## config.mk

```make
export PLATFORM = ihp-sg13g2
export DESIGN_NAME = noc_strm_bridge
export DESIGN_NICKNAME = d
export VERILOG_FILES = /design/src/rtl/noc_strm_pkg.sv /design/src/rtl/noc_strm_bridge_sync_fifo.sv /design/src/rtl/noc_strm_bridge.sv
export SDC_FILE = /design/constraint.sdc
export NUM_CORES = 1
export LEC_CHECK = 0
export ABC_AREA = 0
export ABC_CLOCK_PERIOD_IN_PS = 4700
export BUFFER_PORTS_ARGS = -buffer_cell sg13g2_buf_2
export CORE_MARGIN = 22
export CORE_UTILIZATION = 40
export CTS_BUF_LIST = sg13g2_buf_8
export CTS_CLUSTER_DIAMETER = 30
export DETAILED_ROUTE_END_ITERATION = 10
export GPL_TIMING_DRIVEN = 0
export PLACE_DENSITY = 0.62
export SLEW_MARGIN = 20
export SYNTH_ARGS = -nofsm -noshare
export SYNTH_HDL_FRONTEND = slang
export SYNTH_SLANG_ARGS = --single-unit
```

## constraint.sdc

```tcl
create_clock -name clk -period 4.7 [get_ports clk]
set_clock_uncertainty 0.1 [all_clocks]
set_input_delay 0.94 -clock clk [delete_from_list [all_inputs] [get_ports clk]]
set_output_delay 0.94 -clock clk [all_outputs]
set_load 0.02 [all_outputs]
```

## src/rtl/noc_strm_pkg.sv

```systemverilog
// Shared constants and types for the NOC <-> word-stream bridge.
package noc_strm_pkg;

  localparam logic [1:0] OP_WRITE  = 2'b01;
  localparam logic [1:0] OP_RESULT = 2'b10;
  localparam int         F_BIT     = 5;
  localparam int         CNT_MSB   = 4;
  localparam int         MAX_DW    = 256;

  function automatic int BPW(input int dw);
    return dw / 8;
  endfunction

  // Sized for the widest supported word; narrower builds zero-extend.
  typedef struct packed {
    logic              first;
    logic [MAX_DW-1:0] data;
  } fifo_entry_t;

  typedef enum logic {
    ASM_IDLE,
    ASM_COLLECT
  } asm_state_t;

  typedef enum logic [1:0] {
    SER_IDLE,
    SER_HDR,
    SER_DATA
  } ser_state_t;

endpackage

```

## src/rtl/noc_strm_bridge_sync_fifo.sv

```systemverilog
// Single-clock FIFO with registered storage and a combinational head read.
module sync_fifo #(
  parameter int W     = 8,
  parameter int DEPTH = 4
) (
  input  logic                   clk,
  input  logic                   rst,
  input  logic                   push,
  input  logic [W-1:0]           wdata,
  input  logic                   pop,
  output logic [W-1:0]           head,
  output logic                   full,
  output logic                   empty,
  output logic [$clog2(DEPTH):0] count
);

  localparam int AW = $clog2(DEPTH);

  logic [W-1:0]  mem [DEPTH];
  logic [AW-1:0] wr_ptr;
  logic [AW-1:0] rd_ptr;
  logic          do_push;
  logic          do_pop;

  assign empty   = (count == '0);
  assign full    = (count == (AW+1)'(DEPTH));
  // A pop in the same cycle frees the slot, so writes into a full FIFO are fine then.
  assign do_pop  = pop && !empty;
  assign do_push = push && (!full || do_pop);
  assign head    = mem[rd_ptr];

  always_ff @(posedge clk or posedge rst) begin
    if (rst) begin
      wr_ptr <= '0;
      rd_ptr <= '0;
      count  <= '0;
    end else begin
      if (do_push) wr_ptr <= wr_ptr + 1'b1;
      if (do_pop)  rd_ptr <= rd_ptr + 1'b1;
      case ({do_push, do_pop})
        2'b10:   count <= count + 1'b1;
        2'b01:   count <= count - 1'b1;
        default: count <= count;
      endcase
    end
  end

  always_ff @(posedge clk) begin
    if (do_push) mem[wr_ptr] <= wdata;
  end

endmodule

```

## src/rtl/noc_strm_bridge.sv

```systemverilog
// Byte-serial NOC link to DW-bit word streams (inbound assembler) and back (outbound serialiser).
module noc_strm_bridge
  import noc_strm_pkg::*;
#(
  parameter int DW        = 64,
  parameter int IN_DEPTH  = 4,
  parameter int OUT_DEPTH = 4
) (
  input  logic          clk,
  input  logic          reset,
  input  logic          noc_to_dev_ctl,
  input  logic [7:0]    noc_to_dev_data,
  output logic          noc_from_dev_ctl,
  output logic [7:0]    noc_from_dev_data,
  output logic          pushin,
  output logic          firstin,
  input  logic          stopin,
  output logic [DW-1:0] din,
  input  logic          pushout,
  input  logic          firstout,
  output logic          stopout,
  input  logic [DW-1:0] dout,
  output logic [1:0]    err
);

  localparam int             NB     = BPW(DW);
  localparam int             BW     = $clog2(NB);
  localparam int             IAW    = $clog2(IN_DEPTH) + 1;
  localparam int             OAW    = $clog2(OUT_DEPTH) + 1;
  localparam logic [BW-1:0]  LAST_B = BW'(NB - 1);

  // ---- inbound assembler (p0: byte capture) ----
  asm_state_t    asm_q, asm_d;
  logic          is_hdr, is_write, start, take_byte, trunc, word_done;
  logic          byte_last, word_last;
  logic [BW-1:0] byte_idx;
  logic [4:0]    word_idx, n_last;
  logic          f_q;
  logic [DW-1:0] asm_word, asm_next;

  assign is_hdr    = noc_to_dev_ctl;
  assign is_write  = is_hdr && (noc_to_dev_data[7:6] == OP_WRITE);
  assign byte_last = (byte_idx == LAST_B);
  assign word_last = (word_idx == n_last);

  always_ff @(posedge clk or posedge reset) begin
    if (reset) asm_q <= ASM_IDLE;
    else       asm_q <= asm_d;
  end

  always_comb begin
    asm_d = asm_q;
    case (asm_q)
      ASM_IDLE:    if (is_write) asm_d = ASM_COLLECT;
      ASM_COLLECT: begin
        if (is_hdr)                      asm_d = is_write ? ASM_COLLECT : ASM_IDLE;
        else if (byte_last && word_last) asm_d = ASM_IDLE;
      end
      default:     asm_d = ASM_IDLE;
    endcase
  end

  always_comb begin
    start     = is_write;
    take_byte = (asm_q == ASM_COLLECT) && !is_hdr;
    trunc     = (asm_q == ASM_COLLECT) && is_hdr;
    word_done = take_byte && byte_last;
  end

  always_ff @(posedge clk or posedge reset) begin
    if (reset) begin
      byte_idx <= '0;
      word_idx <= '0;
      n_last   <= '0;
      f_q      <= 1'b0;
    end else if (start) begin
      byte_idx <= '0;
      word_idx <= '0;
      n_last   <= noc_to_dev_data[CNT_MSB:0];
      f_q      <= noc_to_dev_data[F_BIT];
    end else if (take_byte) begin
      byte_idx <= byte_last ? '0 : byte_idx + 1'b1;
      if (byte_last) word_idx <= word_idx + 1'b1;
    end
  end

  // A restart simply overwrites every byte lane, so a partial word needs no clearing.
  always_comb begin
    asm_next = asm_word;
    asm_next[{byte_idx, 3'b000} +: 8] = noc_to_dev_data;
  end

  always_ff @(posedge clk) begin
    if (take_byte) asm_word <= asm_next;
  end

  // ---- p1: completed word staged for the inbound FIFO ----
  logic          vld_p1;
  logic [DW-1:0] word_p1;
  logic          first_p1;

  always_ff @(posedge clk or posedge reset) begin
    if (reset) vld_p1 <= 1'b0;
    else       vld_p1 <= word_done;
  end

  always_ff @(posedge clk) begin
    if (word_done) begin
      word_p1  <= asm_next;
      first_p1 <= f_q && (word_idx == '0);
    end
  end

  logic          in_full, in_empty, in_drop;
  logic [DW:0]   in_q;
  logic [IAW-1:0] in_count_unused;
  fifo_entry_t   in_head;

  sync_fifo #(.W(DW + 1), .DEPTH(IN_DEPTH)) u_in_fifo (
    .clk   (clk),
    .rst   (reset),
    .push  (vld_p1),
    .wdata ({first_p1, word_p1}),
    .pop   (pushin),
    .head  (in_q),
    .full  (in_full),
    .empty (in_empty),
    .count (in_count_unused)
  );

  assign in_drop = vld_p1 && in_full && !pushin;
  assign in_head = '{first: in_q[DW], data: MAX_DW'(in_q[DW-1:0])};
  assign pushin  = !in_empty && !stopin;
  assign firstin = !in_empty && in_head.first;
  assign din     = in_empty ? '0 : in_head.data[DW-1:0];

  // ---- outbound FIFO and serialiser ----
  logic           out_accept, out_pop, out_empty, out_full_unused;
  logic [OAW-1:0] out_count;
  logic [DW:0]    out_q;
  fifo_entry_t    out_head;
  logic [DW-1:0]  out_word;
  logic [7:0]     hdr_byte;
  ser_state_t     ser_q, ser_d;
  logic [BW-1:0]  ser_idx;

  assign out_accept = pushout && !stopout;

  sync_fifo #(.W(DW + 1), .DEPTH(OUT_DEPTH)) u_out_fifo (
    .clk   (clk),
    .rst   (reset),
    .push  (out_accept),
    .wdata ({firstout, dout}),
    .pop   (out_pop),
    .head  (out_q),
    .full  (out_full_unused),
    .empty (out_empty),
    .count (out_count)
  );

  assign out_head = '{first: out_q[DW], data: MAX_DW'(out_q[DW-1:0])};
  assign out_word = out_head.data[DW-1:0];
  assign hdr_byte = {OP_RESULT, out_head.first, 5'd0};

  always_ff @(posedge clk or posedge reset) begin
    if (reset) ser_q <= SER_IDLE;
    else       ser_q <= ser_d;
  end

  always_comb begin
    ser_d = ser_q;
    case (ser_q)
      SER_IDLE: if (!out_empty) ser_d = SER_DATA;
      SER_HDR:  ser_d = SER_DATA;
      SER_DATA: begin
        if (ser_idx == LAST_B)
          ser_d = ((out_count > OAW'(1)) || out_accept) ? SER_HDR : SER_IDLE;
      end
      default:  ser_d = SER_IDLE;
    endcase
  end

  always_comb begin
    noc_from_dev_ctl  = 1'b0;
    noc_from_dev_data = 8'h00;
    out_pop           = 1'b0;
    case (ser_q)
      SER_IDLE: begin
        if (!out_empty) begin
          noc_from_dev_ctl  = 1'b1;
          noc_from_dev_data = hdr_byte;
        end
      end
      SER_HDR: begin
        noc_from_dev_ctl  = 1'b1;
        noc_from_dev_data = hdr_byte;
      end
      SER_DATA: begin
        noc_from_dev_data = out_word[{ser_idx, 3'b000} +: 8];
        out_pop           = (ser_idx == LAST_B);
      end
      default: ;
    endcase
  end

  always_ff @(posedge clk or posedge reset) begin
    if (reset)                  ser_idx <= '0;
    else if (ser_q == SER_DATA) ser_idx <= (ser_idx == LAST_B) ? '0 : ser_idx + 1'b1;
    else                        ser_idx <= '0;
  end

  // Registered full flag that anticipates the accept filling the last slot.
  always_ff @(posedge clk or posedge reset) begin
    if (reset) stopout <= 1'b0;
    else       stopout <= ((out_count == OAW'(OUT_DEPTH)) && !out_pop) ||
                          ((out_count == OAW'(OUT_DEPTH - 1)) && out_accept && !out_pop);
  end

  always_ff @(posedge clk or posedge reset) begin
    if (reset) err <= 2'b00;
    else begin
      if (trunc || in_drop)    err[0] <= 1'b1;
      if (pushout && stopout)  err[1] <= 1'b1;
    end
  end

  if (DW < MAX_DW) begin : g_pad
    logic unused_hi;
    assign unused_hi = ^{in_head.data[MAX_DW-1:DW], out_head.data[MAX_DW-1:DW]};
  end

endmodule

```

==> results.yml, run 1 <==
outcome:
  status: "complete, but fails checks"
  violations: "fanout limit"
die:
  start_util_pct: 40.31
  die_y_um: 417.1
  die_w_um: 417.1
  nWellTaps: 0
  row_count: 98
  core_area_um2: 138200
  io_pins: 156
  dieArea_um2: 174000
critical_path:
  crit_arrival_ns: 2.90
  startpoint_type: "register"
  reg2reg_from: "ser_q[0]"
  end_kind: "output pin"
  crit_path_start: "u_out_fifo.rd_ptr[0]"
  crit_required_ns: 3.66
  cp_max_fo: 8
  worst-setup-path-type: "register to output pin"
cts:
  cts_setup_buffers: 0
  cts_inserted_buffers: 252
  clockRootBuffer: "buf_8"
  htreeDepth: 5
  ctsResizeCount: 0
  cts.sinks: 679
  clock_tree.buffer_depth: 4
  clk_pin_slew_worst_paths_ns: 0.02
  clk_latency_ns: 0.46
  cts_hold_repair.buffers: 0
  cts_tree: "done"
routing:
  wl_um: 111400
  drtPass1Iterations: 6
  num_vias: 18040
  vias_per_cell: 5.523
  first_iter_violations: 687
  drtAntennaViolNets: 0
  drt-wirelength-per-cell_um: 34.10
  drc_errors: 0
logic_synthesis:
  synth-warning-count: 1
  synth_xor_area_share_pct: 0.5994
  synth-seq-cells: 679
  synthCells: 1947
  syn_area_per_cell_um2: 28.61
  synthSimpleGateAreaFrac_pct: 2.645
  synth_top_area_cell: "dfrbpq_1"
  ys_seq_area_share_pct: 59.72
  yosys-top-cells-area: "dfrbpq_1, mux2_1, mux4_1"
  synth_compound_area_share_pct: 0.7815
  synth_comb_area_leader: "multiplexers"
  netlist_area_um2: 55690
  synthMuxAreaShare_pct: 30.93
  synth_cell_types: 34
  synth_top_area_share_pct: 59.72
hold_path:
  hold_class: "register to register"
  hold_start: "u_in_fifo.mem[3][64]"
final_layout:
  drive_gt1_share_pct: 19.17
  fin_area_um2: 70260
  final-seq-area_um2: 33260
  fillers: 7293
  multi_input_area_um2: 19470
  diodes: 0
  final_nets: 3186
  syn_to_final_growth_pct: 26.15
grt:
  antenna_found_initial: 0
  grt_pass1_vias: 20240
  grt-ovfl-total: 0
  grt_pass1_wl_um: 163900
  track_usage_pct: 8.358
  grt_max_degree: 17
place:
  hpwl_um: 83270
  place.gp.congestion: 0.4918
  portBuffers: 146
  placed_area_um2: 62540
timing:
  post-route-period-util_pct: 83.73
  finalCriticalPeriod_ns: 3.936
  tightestPinTransition_ns: 0.5826
  tns_ns: 0
  hold_viol_final: 0
  fmax_ghz: 0.2541
  relSlewSlack_pct: 76.76
  drv_fanout: 1
  rsz0062_at_grt: "no"
  slew_viol_final: 0
  setup_violations: 0
pwr:
  p_sw_share_pct: 20.94
  ir_drop_mv: 4.424
  comb_power_share_pct: 21.2
  seqPwrFrac_pct: 47.1
  p_sw_uw: 4535
  power.static_leakage_uw: 4.776
  power.clock.fraction_pct: 31.7
  p_int_uw: 17120
  powerDensity_nw_per_um2: 308.2
flow_run:
  cap_violations: 0
-- critical path, stage by stage (launching register included) --
cell,delay [ns]
dfrbpq_1,0.17
buf_2,0.14
buf_4,0.14
buf_1,0.28
buf_4,0.24
buf_1,0.46
mux4_1,0.40
mux4_1,0.28
a22oi_1,0.14
inv_1,0.07
buf_2,0.11
-- synthesized netlist by cell type (all sizes together) --
| master | number |
|---|---|
| nor4 | 4 |
| a221oi | 3 |
| and2 | 4 |
| dfrbpq | 679 |
| o21ai | 24 |
| xor2 | 8 |
| nand2b | 10 |
| nand3 | 11 |
| inv | 22 |
| tiehi | 1 |
| nor2b | 70 |
| or2 | 3 |
| nand3b | 2 |
| mux4 | 143 |
| nand2 | 11 |
| or3 | 1 |
| nand4 | 5 |
| a21oi | 9 |
| mux2 | 649 |
| nor3 | 14 |
| buf | 226 |
| a21o | 3 |
| and3 | 1 |
| a22oi | 5 |
| nor2 | 24 |
| xnor2 | 15 |
-- routing by layer --
metal   vias to the layer above  wire length, um  GRT usage [%]  share of wire, %
Metal5                        -               23              0             0.021
Metal3                      157            45860          12.58                41
Metal4                        2              954        0.08728              0.86
Metal1                     9572                -              -                 -
Metal2                     8308            64530          21.67                58
-- layout make-up --
cell class,count,area share (%)
inverters,22,0.1730
tie cells,641,6.621
clock buffers,292,9.803
clock inverters,120,1.180
repair buffers,267,3.135
multi-input cells,1019,27.71
plain buffers,226,4.036
flip-flops and latches,679,47.34
-- state kept, by name (all words and copies together) (netlist names) --
register           cells
byte_idx               3
err                    2
first_p1               1
ser_idx                3
u_out_fifo.wr_ptr      2
u_in_fifo.count        3
n_last                 5
u_in_fifo.mem        260
asm_word              56
asm_q                  1
ser_q                  2
u_out_fifo.rd_ptr      2
stopout                1
u_in_fifo.rd_ptr       2
u_in_fifo.wr_ptr       2
word_idx               5
u_out_fifo.count       3
word_p1               64
f_q                    1
vld_p1                 1
u_out_fifo.mem       260
-- cell usage in the layout, fill, tap and decap left out, drive strengths merged --
cell and n:
nor4 4, and3 1, nor3 14, inv 142, nand2b 10, nand4 5
mux2 649, a21o 3, nand3 11, nand3b 2, nor2 24, nand2 11
xor2 8, xnor2 15, tiehi 641, o21ai 24, mux4 143, or3 1
a221oi 3, buf 785, dfrbpq 679, or2 3, nor2b 70, a22oi 5
and2 4, a21oi 9
-- cell families after synthesis --
logic type | after synthesis
buffers and inverters | 248
flip-flops | 679
AO/OA/AOI/OAI | 44
AND/OR/NAND/NOR | 160
other | 1
XOR/XNOR | 23
multiplexers | 792
-- worst paths after layout --
| check | to | slack (ns) | cells past startpoint |
|---|---|---|---|
| max in group asynchronous | u_in_fifo.count[0] | 2.86 | 6 |
| setup reg to reg | u_out_fifo.mem[3][61] | 2.19 | 13 |
| setup / recovery | noc_from_dev_data[4] | 0.76 | 10 |
| hold reg to reg | u_in_fifo.mem[3][64] | 0.19 | 2 |
| min in group asynchronous | err[1] | 0.90 | 3 |
| hold / removal | u_in_fifo.mem[3][64] | 0.19 | 2 |
-- metrics by stage --
stage / setup WS, ns / instances / hold WS [ns] / util [%] / total power, uW
5_1_grt: 0.5076 / 3266 / 0.2018 / 50.85 / 22390
3_3_place_gp: 1.837 / 2733 / 0.1722 / 44.63 / 14550
2_1_floorplan: 2.411 / 2587 / 0.1625 / - / 13500
6_report: 0.7645 / 3266 / 0.1887 / 50.85 / 21660
3_5_place_dp: 1.135 / 2854 / 0.1812 / 45.27 / 14860
4_1_cts: 0.6147 / 3266 / 0.1886 / 50.85 / 21720
-- power by group through the flow --
stage	registers (uW)	logic (uW)	clock network (uW)
6_report	10200	4590	6870
5_1_grt	10300	4890	7200
4_1_cts	10200	4630	6890
3_5_place_dp	10300	4590	0
3_3_place_gp	10200	4360	0
2_1_floorplan	10100	3430	0
(Power assumes the default switching activity.)
==> run 2, diff against run 1 <==
--- a/config.mk
+++ b/config.mk
@@ -6,7 +6,7 @@
 export NUM_CORES = 1
 export LEC_CHECK = 0
 export ABC_AREA = 0
-export ABC_CLOCK_PERIOD_IN_PS = 4700
+export ABC_CLOCK_PERIOD_IN_PS = 3400
 export BUFFER_PORTS_ARGS = -buffer_cell sg13g2_buf_2
 export CORE_MARGIN = 22
 export CORE_UTILIZATION = 40
@@ -14,7 +14,7 @@
 export CTS_CLUSTER_DIAMETER = 30
 export DETAILED_ROUTE_END_ITERATION = 10
 export GPL_TIMING_DRIVEN = 0
-export PLACE_DENSITY = 0.62
+export PLACE_DENSITY = 0.64
 export SLEW_MARGIN = 20
 export SYNTH_ARGS = -nofsm -noshare
 export SYNTH_HDL_FRONTEND = slang
==> constraint.sdc (replaced) <==
create_clock -name clk -period 3.4 [get_ports clk]
set_clock_uncertainty 0.1 [all_clocks]
set_input_delay 0.68 -clock clk [delete_from_list [all_inputs] [get_ports clk]]
set_output_delay 0.68 -clock clk [all_outputs]
set_load 0.02 [all_outputs]
==> run 2 against run 1 <==
Compared with the run above: the run still ends with fanout limit unresolved; hold slack worse by 0.0012 ns; non-clock buffer count stayed put; sequential share of layout area is 0.067 points higher; clock power is 37% higher; critical path depth stayed put; register-to-register slack worse by 1.3 ns; design area is 0.14% lower; critical path type unchanged.
==> results.yml, run 2 (synthesis gave the netlist of run 1 again) <==
timing:
  tightestPinTransition_ns: 0.5969
  post-route-period-util_pct: 94.74
  slew_viol_final: 0
  hold_viol_final: 0
  fmax_ghz: 0.3104
  fin_ws_ns: 0.1787
  rsz0062_at_grt: "no"
  relSlewSlack_pct: 76.20
  setup_violations: 0
  finalCriticalPeriod_ns: 3.221
  tns_ns: 0
  holdWs_ns: 0.1875
  drv_fanout: 1
die:
  dieArea_um2: 174000
  row_count: 98
  core_area_um2: 138200
  start_util_pct: 40.31
  die_w_um: 417.1
  io_pins: 156
  nWellTaps: 0
  die_y_um: 417.1
outcome:
  status: "complete, but fails checks"
  violations: "fanout limit"
critical_path:
  crit_arrival_ns: 2.44
  r2r_cells: 13
  worst-setup-path-type: "register to output pin"
  reg2reg_to: "u_out_fifo.mem[3][52]"
  cp_max_fo: 8
  crit_required_ns: 2.62
  startpoint_type: "register"
  r2r_setup_slack_ns: 0.85
  end_kind: "output pin"
  reg2reg_from: "ser_q[0]"
grt:
  track_usage_pct: 8.318
  antenna_found_initial: 1
  grt_pass1_wl_um: 163200
  grt_max_degree: 17
  grt-ovfl-total: 0
  grt_pass1_vias: 20120
routing:
  drtAntennaViolNets: 0
  drtPass1Iterations: 4
  num_vias: 18150
  drt-wirelength-per-cell_um: 34.12
  wl_um: 111100
  vias_per_cell: 5.574
  first_iter_violations: 732
  drc_errors: 0
place:
  portBuffers: 146
  place.gp.congestion: 0.4938
  pre_cts_ws_ns: 0.1534
  placedCellCount: 2854
  hpwl_um: 83130
cts:
  clockRootBuffer: "buf_8"
  cts_tree: "done"
  clock_tree.buffer_depth: 4
  clk_pin_slew_worst_paths_ns: 0.02
  cts_inserted_buffers: 249
  clk_latency_ns: 0.46
  htreeDepth: 5
  cts_setup_buffers: 0
  cts.sinks: 679
final_layout:
  reg_top3: "u_in_fifo.mem x260, u_out_fifo.mem x260, word_p1 x64"
  diodes: 0
  syn_to_final_growth_pct: 25.97
  instances_no_fill: 3256
  final_nets: 3183
  layout_commonest_cell: "dfrbpq_1"
  final_cell_mix: "dfrbpq_1, mux2_1, tiehi, buf_8, buf_1"
  final_util_pct: 50.78
  drive_gt1_share_pct: 19.07
pwr:
  ir_drop_mv: 14.47
  powerDensity_nw_per_um2: 425.1
  power.static_leakage_uw: 4.773
hold_path:
  hold_class: "register to register"
  worstHoldPathCells: 1
  worst_hold_path.endpoint: "err[1]"
  hold_start: "err[1]"
flow_run:
  cap_violations: 0
[run 2: changes by cell type in the layout (fill, tap and decap cells not counted)]
cell	before	now
buf_1	240	227
buf_2	182	194
buf_4	20	21
buf_8	336	333
inv_1	70	78
inv_2	59	46
inv_4	13	9
inv_8	0	2
[run 2: layout make-up]
cell class	instances	area, um2
Buffer	226	2836
Clock inverter	113	771.1
Fill cell	7347	68000
Tie cell	641	4652
Sequential cell	679	33260
Inverter	22	121.6
Timing Repair Buffer	267	2232
Multi-Input combinational cell	1019	19470
Clock buffer	289	6817
[run 2: where the power goes]
part	total (uW)	switching, uW	internal [uW]
combinational	6320	2550	3760
clock	9400	3040	6360
sequential	14100	651	13500
total	29800	6240	23600
[run 2: how the worst max path moves through the flow]
stage	slack (ns)	startpoint	endpoint	depth (start not counted)
after floorplan	1.42	u_out_fifo.rd_ptr[0]	noc_from_dev_data[0]	7
after global placement	0.89	u_out_fifo.rd_ptr[1]	noc_from_dev_data[7]	8
after detailed placement	0.15	u_out_fifo.rd_ptr[0]	noc_from_dev_data[4]	10
after CTS	0.01	u_out_fifo.rd_ptr[1]	noc_from_dev_data[6]	10
after global routing	0.03	u_out_fifo.rd_ptr[0]	noc_from_dev_data[6]	10
final	0.18	u_out_fifo.rd_ptr[0]	noc_from_dev_data[6]	10
[run 2: layer usage]
metal	share of wire [%]	track usage [%]	wire length, um
Metal5	0.0063	0	7
Metal2	57	21.40	63350
Metal3	41	12.60	46030
Metal4	1.5	0.1600	1719
[run 2: stage by stage]
step           area (um2)  total power, uW
6_report            70160            29830
5_1_grt             70160            30810
4_1_cts             70140            29910
3_5_place_dp        62540            20510
3_3_place_gp        61660            20090
2_1_floorplan       60340            18660
[run 2: critical path, stage by stage (launching register included)]
cell,delay [ns]
dfrbpq_1,0.17
buf_2,0.13
buf_4,0.14
buf_2,0.18
buf_4,0.19
buf_2,0.28
mux4_1,0.35
mux4_1,0.27
a22oi_1,0.09
inv_1,0.08
buf_2,0.11
[run 2: repair_timing]
item | CTS | global route
hold buffers | 0 | 0
pin swaps | 0 | 0
gates resized for setup | 6 | 8
endpoints found under the setup margin | 8 | 22
==> run 3, diff against run 2 <==
--- a/config.mk
+++ b/config.mk
@@ -6,15 +6,14 @@
 export NUM_CORES = 1
 export LEC_CHECK = 0
 export ABC_AREA = 0
-export ABC_CLOCK_PERIOD_IN_PS = 3400
-export BUFFER_PORTS_ARGS = -buffer_cell sg13g2_buf_2
 export CORE_MARGIN = 22
 export CORE_UTILIZATION = 40
 export CTS_BUF_LIST = sg13g2_buf_8
 export CTS_CLUSTER_DIAMETER = 30
 export DETAILED_ROUTE_END_ITERATION = 10
+export DONT_BUFFER_PORTS = 1
 export GPL_TIMING_DRIVEN = 0
-export PLACE_DENSITY = 0.64
+export PLACE_DENSITY = 0.63
 export SLEW_MARGIN = 20
 export SYNTH_ARGS = -nofsm -noshare
 export SYNTH_HDL_FRONTEND = slang
==> run 3 against run 2 <==
Compared with the run above: global-route usage about the same; the flow still finishes with violations (fanout limit); largest cell class unchanged; highest routed layer is now Metal4; hold slack improved by 0.0085 ns; largest power group unchanged; critical path type unchanged; register-to-register slack about the same.
==> results.yml, run 3 (synthesis gave the netlist of run 1 again) <==
die:
  row_count: 98
  dieArea_um2: 174000
  io_pins: 156
  start_util_pct: 40.31
  die_y_um: 417.1
  core_area_um2: 138200
  die_w_um: 417.1
  nWellTaps: 0
cts:
  clk_latency_ns: 0.46
  htreeDepth: 5
  cts.sinks: 679
  cts_setup_buffers: 0
  clock_tree.buffer_depth: 4
  cts_tree: "done"
  cts_inserted_buffers: 254
  cts_hold_repair.buffers: 0
  clockRootBuffer: "buf_8"
  clk_pin_slew_worst_paths_ns: 0.02
routing:
  wl_um: 110900
  vias_per_cell: 5.655
  wl_metal2_um: 62770
  routed-wl-metal4_um: 1130
  first_iter_violations: 777
  num_vias: 17660
  drtAntennaViolNets: 0
  route.metal3.wl_um: 47010
  drc_errors: 0
  drt-wirelength-per-cell_um: 35.52
  drtPass1Iterations: 5
timing:
  rsz0062_at_grt: "no"
  fmax_ghz: 0.3081
  hold_viol_final: 0
  post-route-period-util_pct: 95.45
  relSlewSlack_pct: 75.29
  finalCriticalPeriod_ns: 3.245
  drv_fanout: 1
  tns_ns: 0
  tightestPinTransition_ns: 0.6196
  setup_violations: 0
  slew_viol_final: 0
critical_path:
  end_kind: "output pin"
  startpoint_type: "register"
  crit_slowest_cell: "buf_1"
  crit_required_ns: 2.62
  max_stage_delay_ns: 0.37
  worst-setup-path-type: "register to output pin"
  path_common_cell: "buf_2"
  crit_chain: "buf_1 > buf_2 > buf_2 > buf_2 > buf_1 > mux4_1 > mux4_1 > a22oi_1 > inv_1"
  crit_arrival_ns: 2.47
  cp_max_fo: 8
final_layout:
  fin_area_um2: 69070
  final_cell_mix: "dfrbpq_1, mux2_1, tiehi, buf_8, buf_1"
  reg_top3: "u_in_fifo.mem x260, u_out_fifo.mem x260, word_p1 x64"
  final_nets: 3042
  drive_gt1_share_pct: 15.48
  layout_commonest_cell: "dfrbpq_1"
  instances_no_fill: 3122
  syn_to_final_growth_pct: 24.01
pwr:
  ir_drop_mv: 5.647
  powerDensity_nw_per_um2: 433.4
  power.static_leakage_uw: 4.850
hold_path:
  hold_class: "register to register"
place:
  hpwl_um: 82920
  portBuffers: 0
  placed_area_um2: 61200
  placedCellCount: 2705
  place.gp.congestion: 0.4922
grt:
  grt_pass1_vias: 19500
  grt-ovfl-total: 0
  track_usage_pct: 8.274
  antenna_found_initial: 1
  grt_pass1_wl_um: 161400
  grt_max_degree: 17
outcome:
  status: "complete, but fails checks"
  violations: "fanout limit"
flow_run:
  cap_violations: 0
-- run 3: cell type report --
class                           instances  area (um2)
Tie cell                              641        4652
Buffer                                226        2836
Sequential cell                       679       33260
Antenna cell                            1       5.443
Fill cell                            7247       69090
Clock buffer                          299        7053
Timing Repair Buffer                  121       907.2
Inverter                               22       121.6
Multi-Input combinational cell       1019       19470
Clock inverter                        114       763.9
-- run 3: worst max-delay path: cells and delay by family, from the launching register on --
family	cells	cell delay, ns
buf+inv	6	1.15
compound gates	1	0.18
mux	2	0.52
flops	1	0.17
-- run 3: stage by stage --
stage | setup WS, ns | util, % | power (uW) | hold WS, ns
floorplan | 1.423 | - | 18660 | 0.1625
CTS | 0.002542 | 49.96 | 30020 | 0.1843
detailed placement | 0.1116 | 44.29 | 20400 | 0.1935
global placement | 0.7940 | 43.67 | 19990 | 0.1720
global route | 0.02841 | 49.99 | 30930 | 0.1374
finish | 0.1546 | 49.99 | 29940 | 0.1960
-- run 3: metal layers --
layer | global-route usage [%] | part of all wire (%)
Metal2 | 21.02 | 57
Metal4 | 0.07031 | 1.0
Metal3 | 12.82 | 42
Metal5 | 0 | 0
-- run 3: where the power goes --
| group | switching, uW | internal [uW] |
|---|---|---|
| Clock | 3050 | 6570 |
| Sequential | 654 | 13500 |
| Combinational | 2520 | 3680 |
-- run 3: what timing repair did --
item,in CTS,in global routing
endpoints found under the setup margin,8,5
gates resized for setup,8,4
hold endpoints to repair,0,0
pin swaps,0,1
-- run 3: final timing paths --
kind                       slack [ns]  depth (start not counted)               endpoint            startpoint
setup / recovery                 0.15                          9   noc_from_dev_data[6]  u_out_fifo.rd_ptr[1]
hold / removal                   0.20                          1             word_p1[2]           asm_word[2]
setup reg to reg                 0.84                         13  u_out_fifo.mem[3][22]              ser_q[0]
hold reg to reg                  0.20                          1             word_p1[2]           asm_word[2]
max in group asynchronous        1.87                          5              n_last[0]                 reset
min in group asynchronous        0.60                          2    u_out_fifo.count[2]                 reset
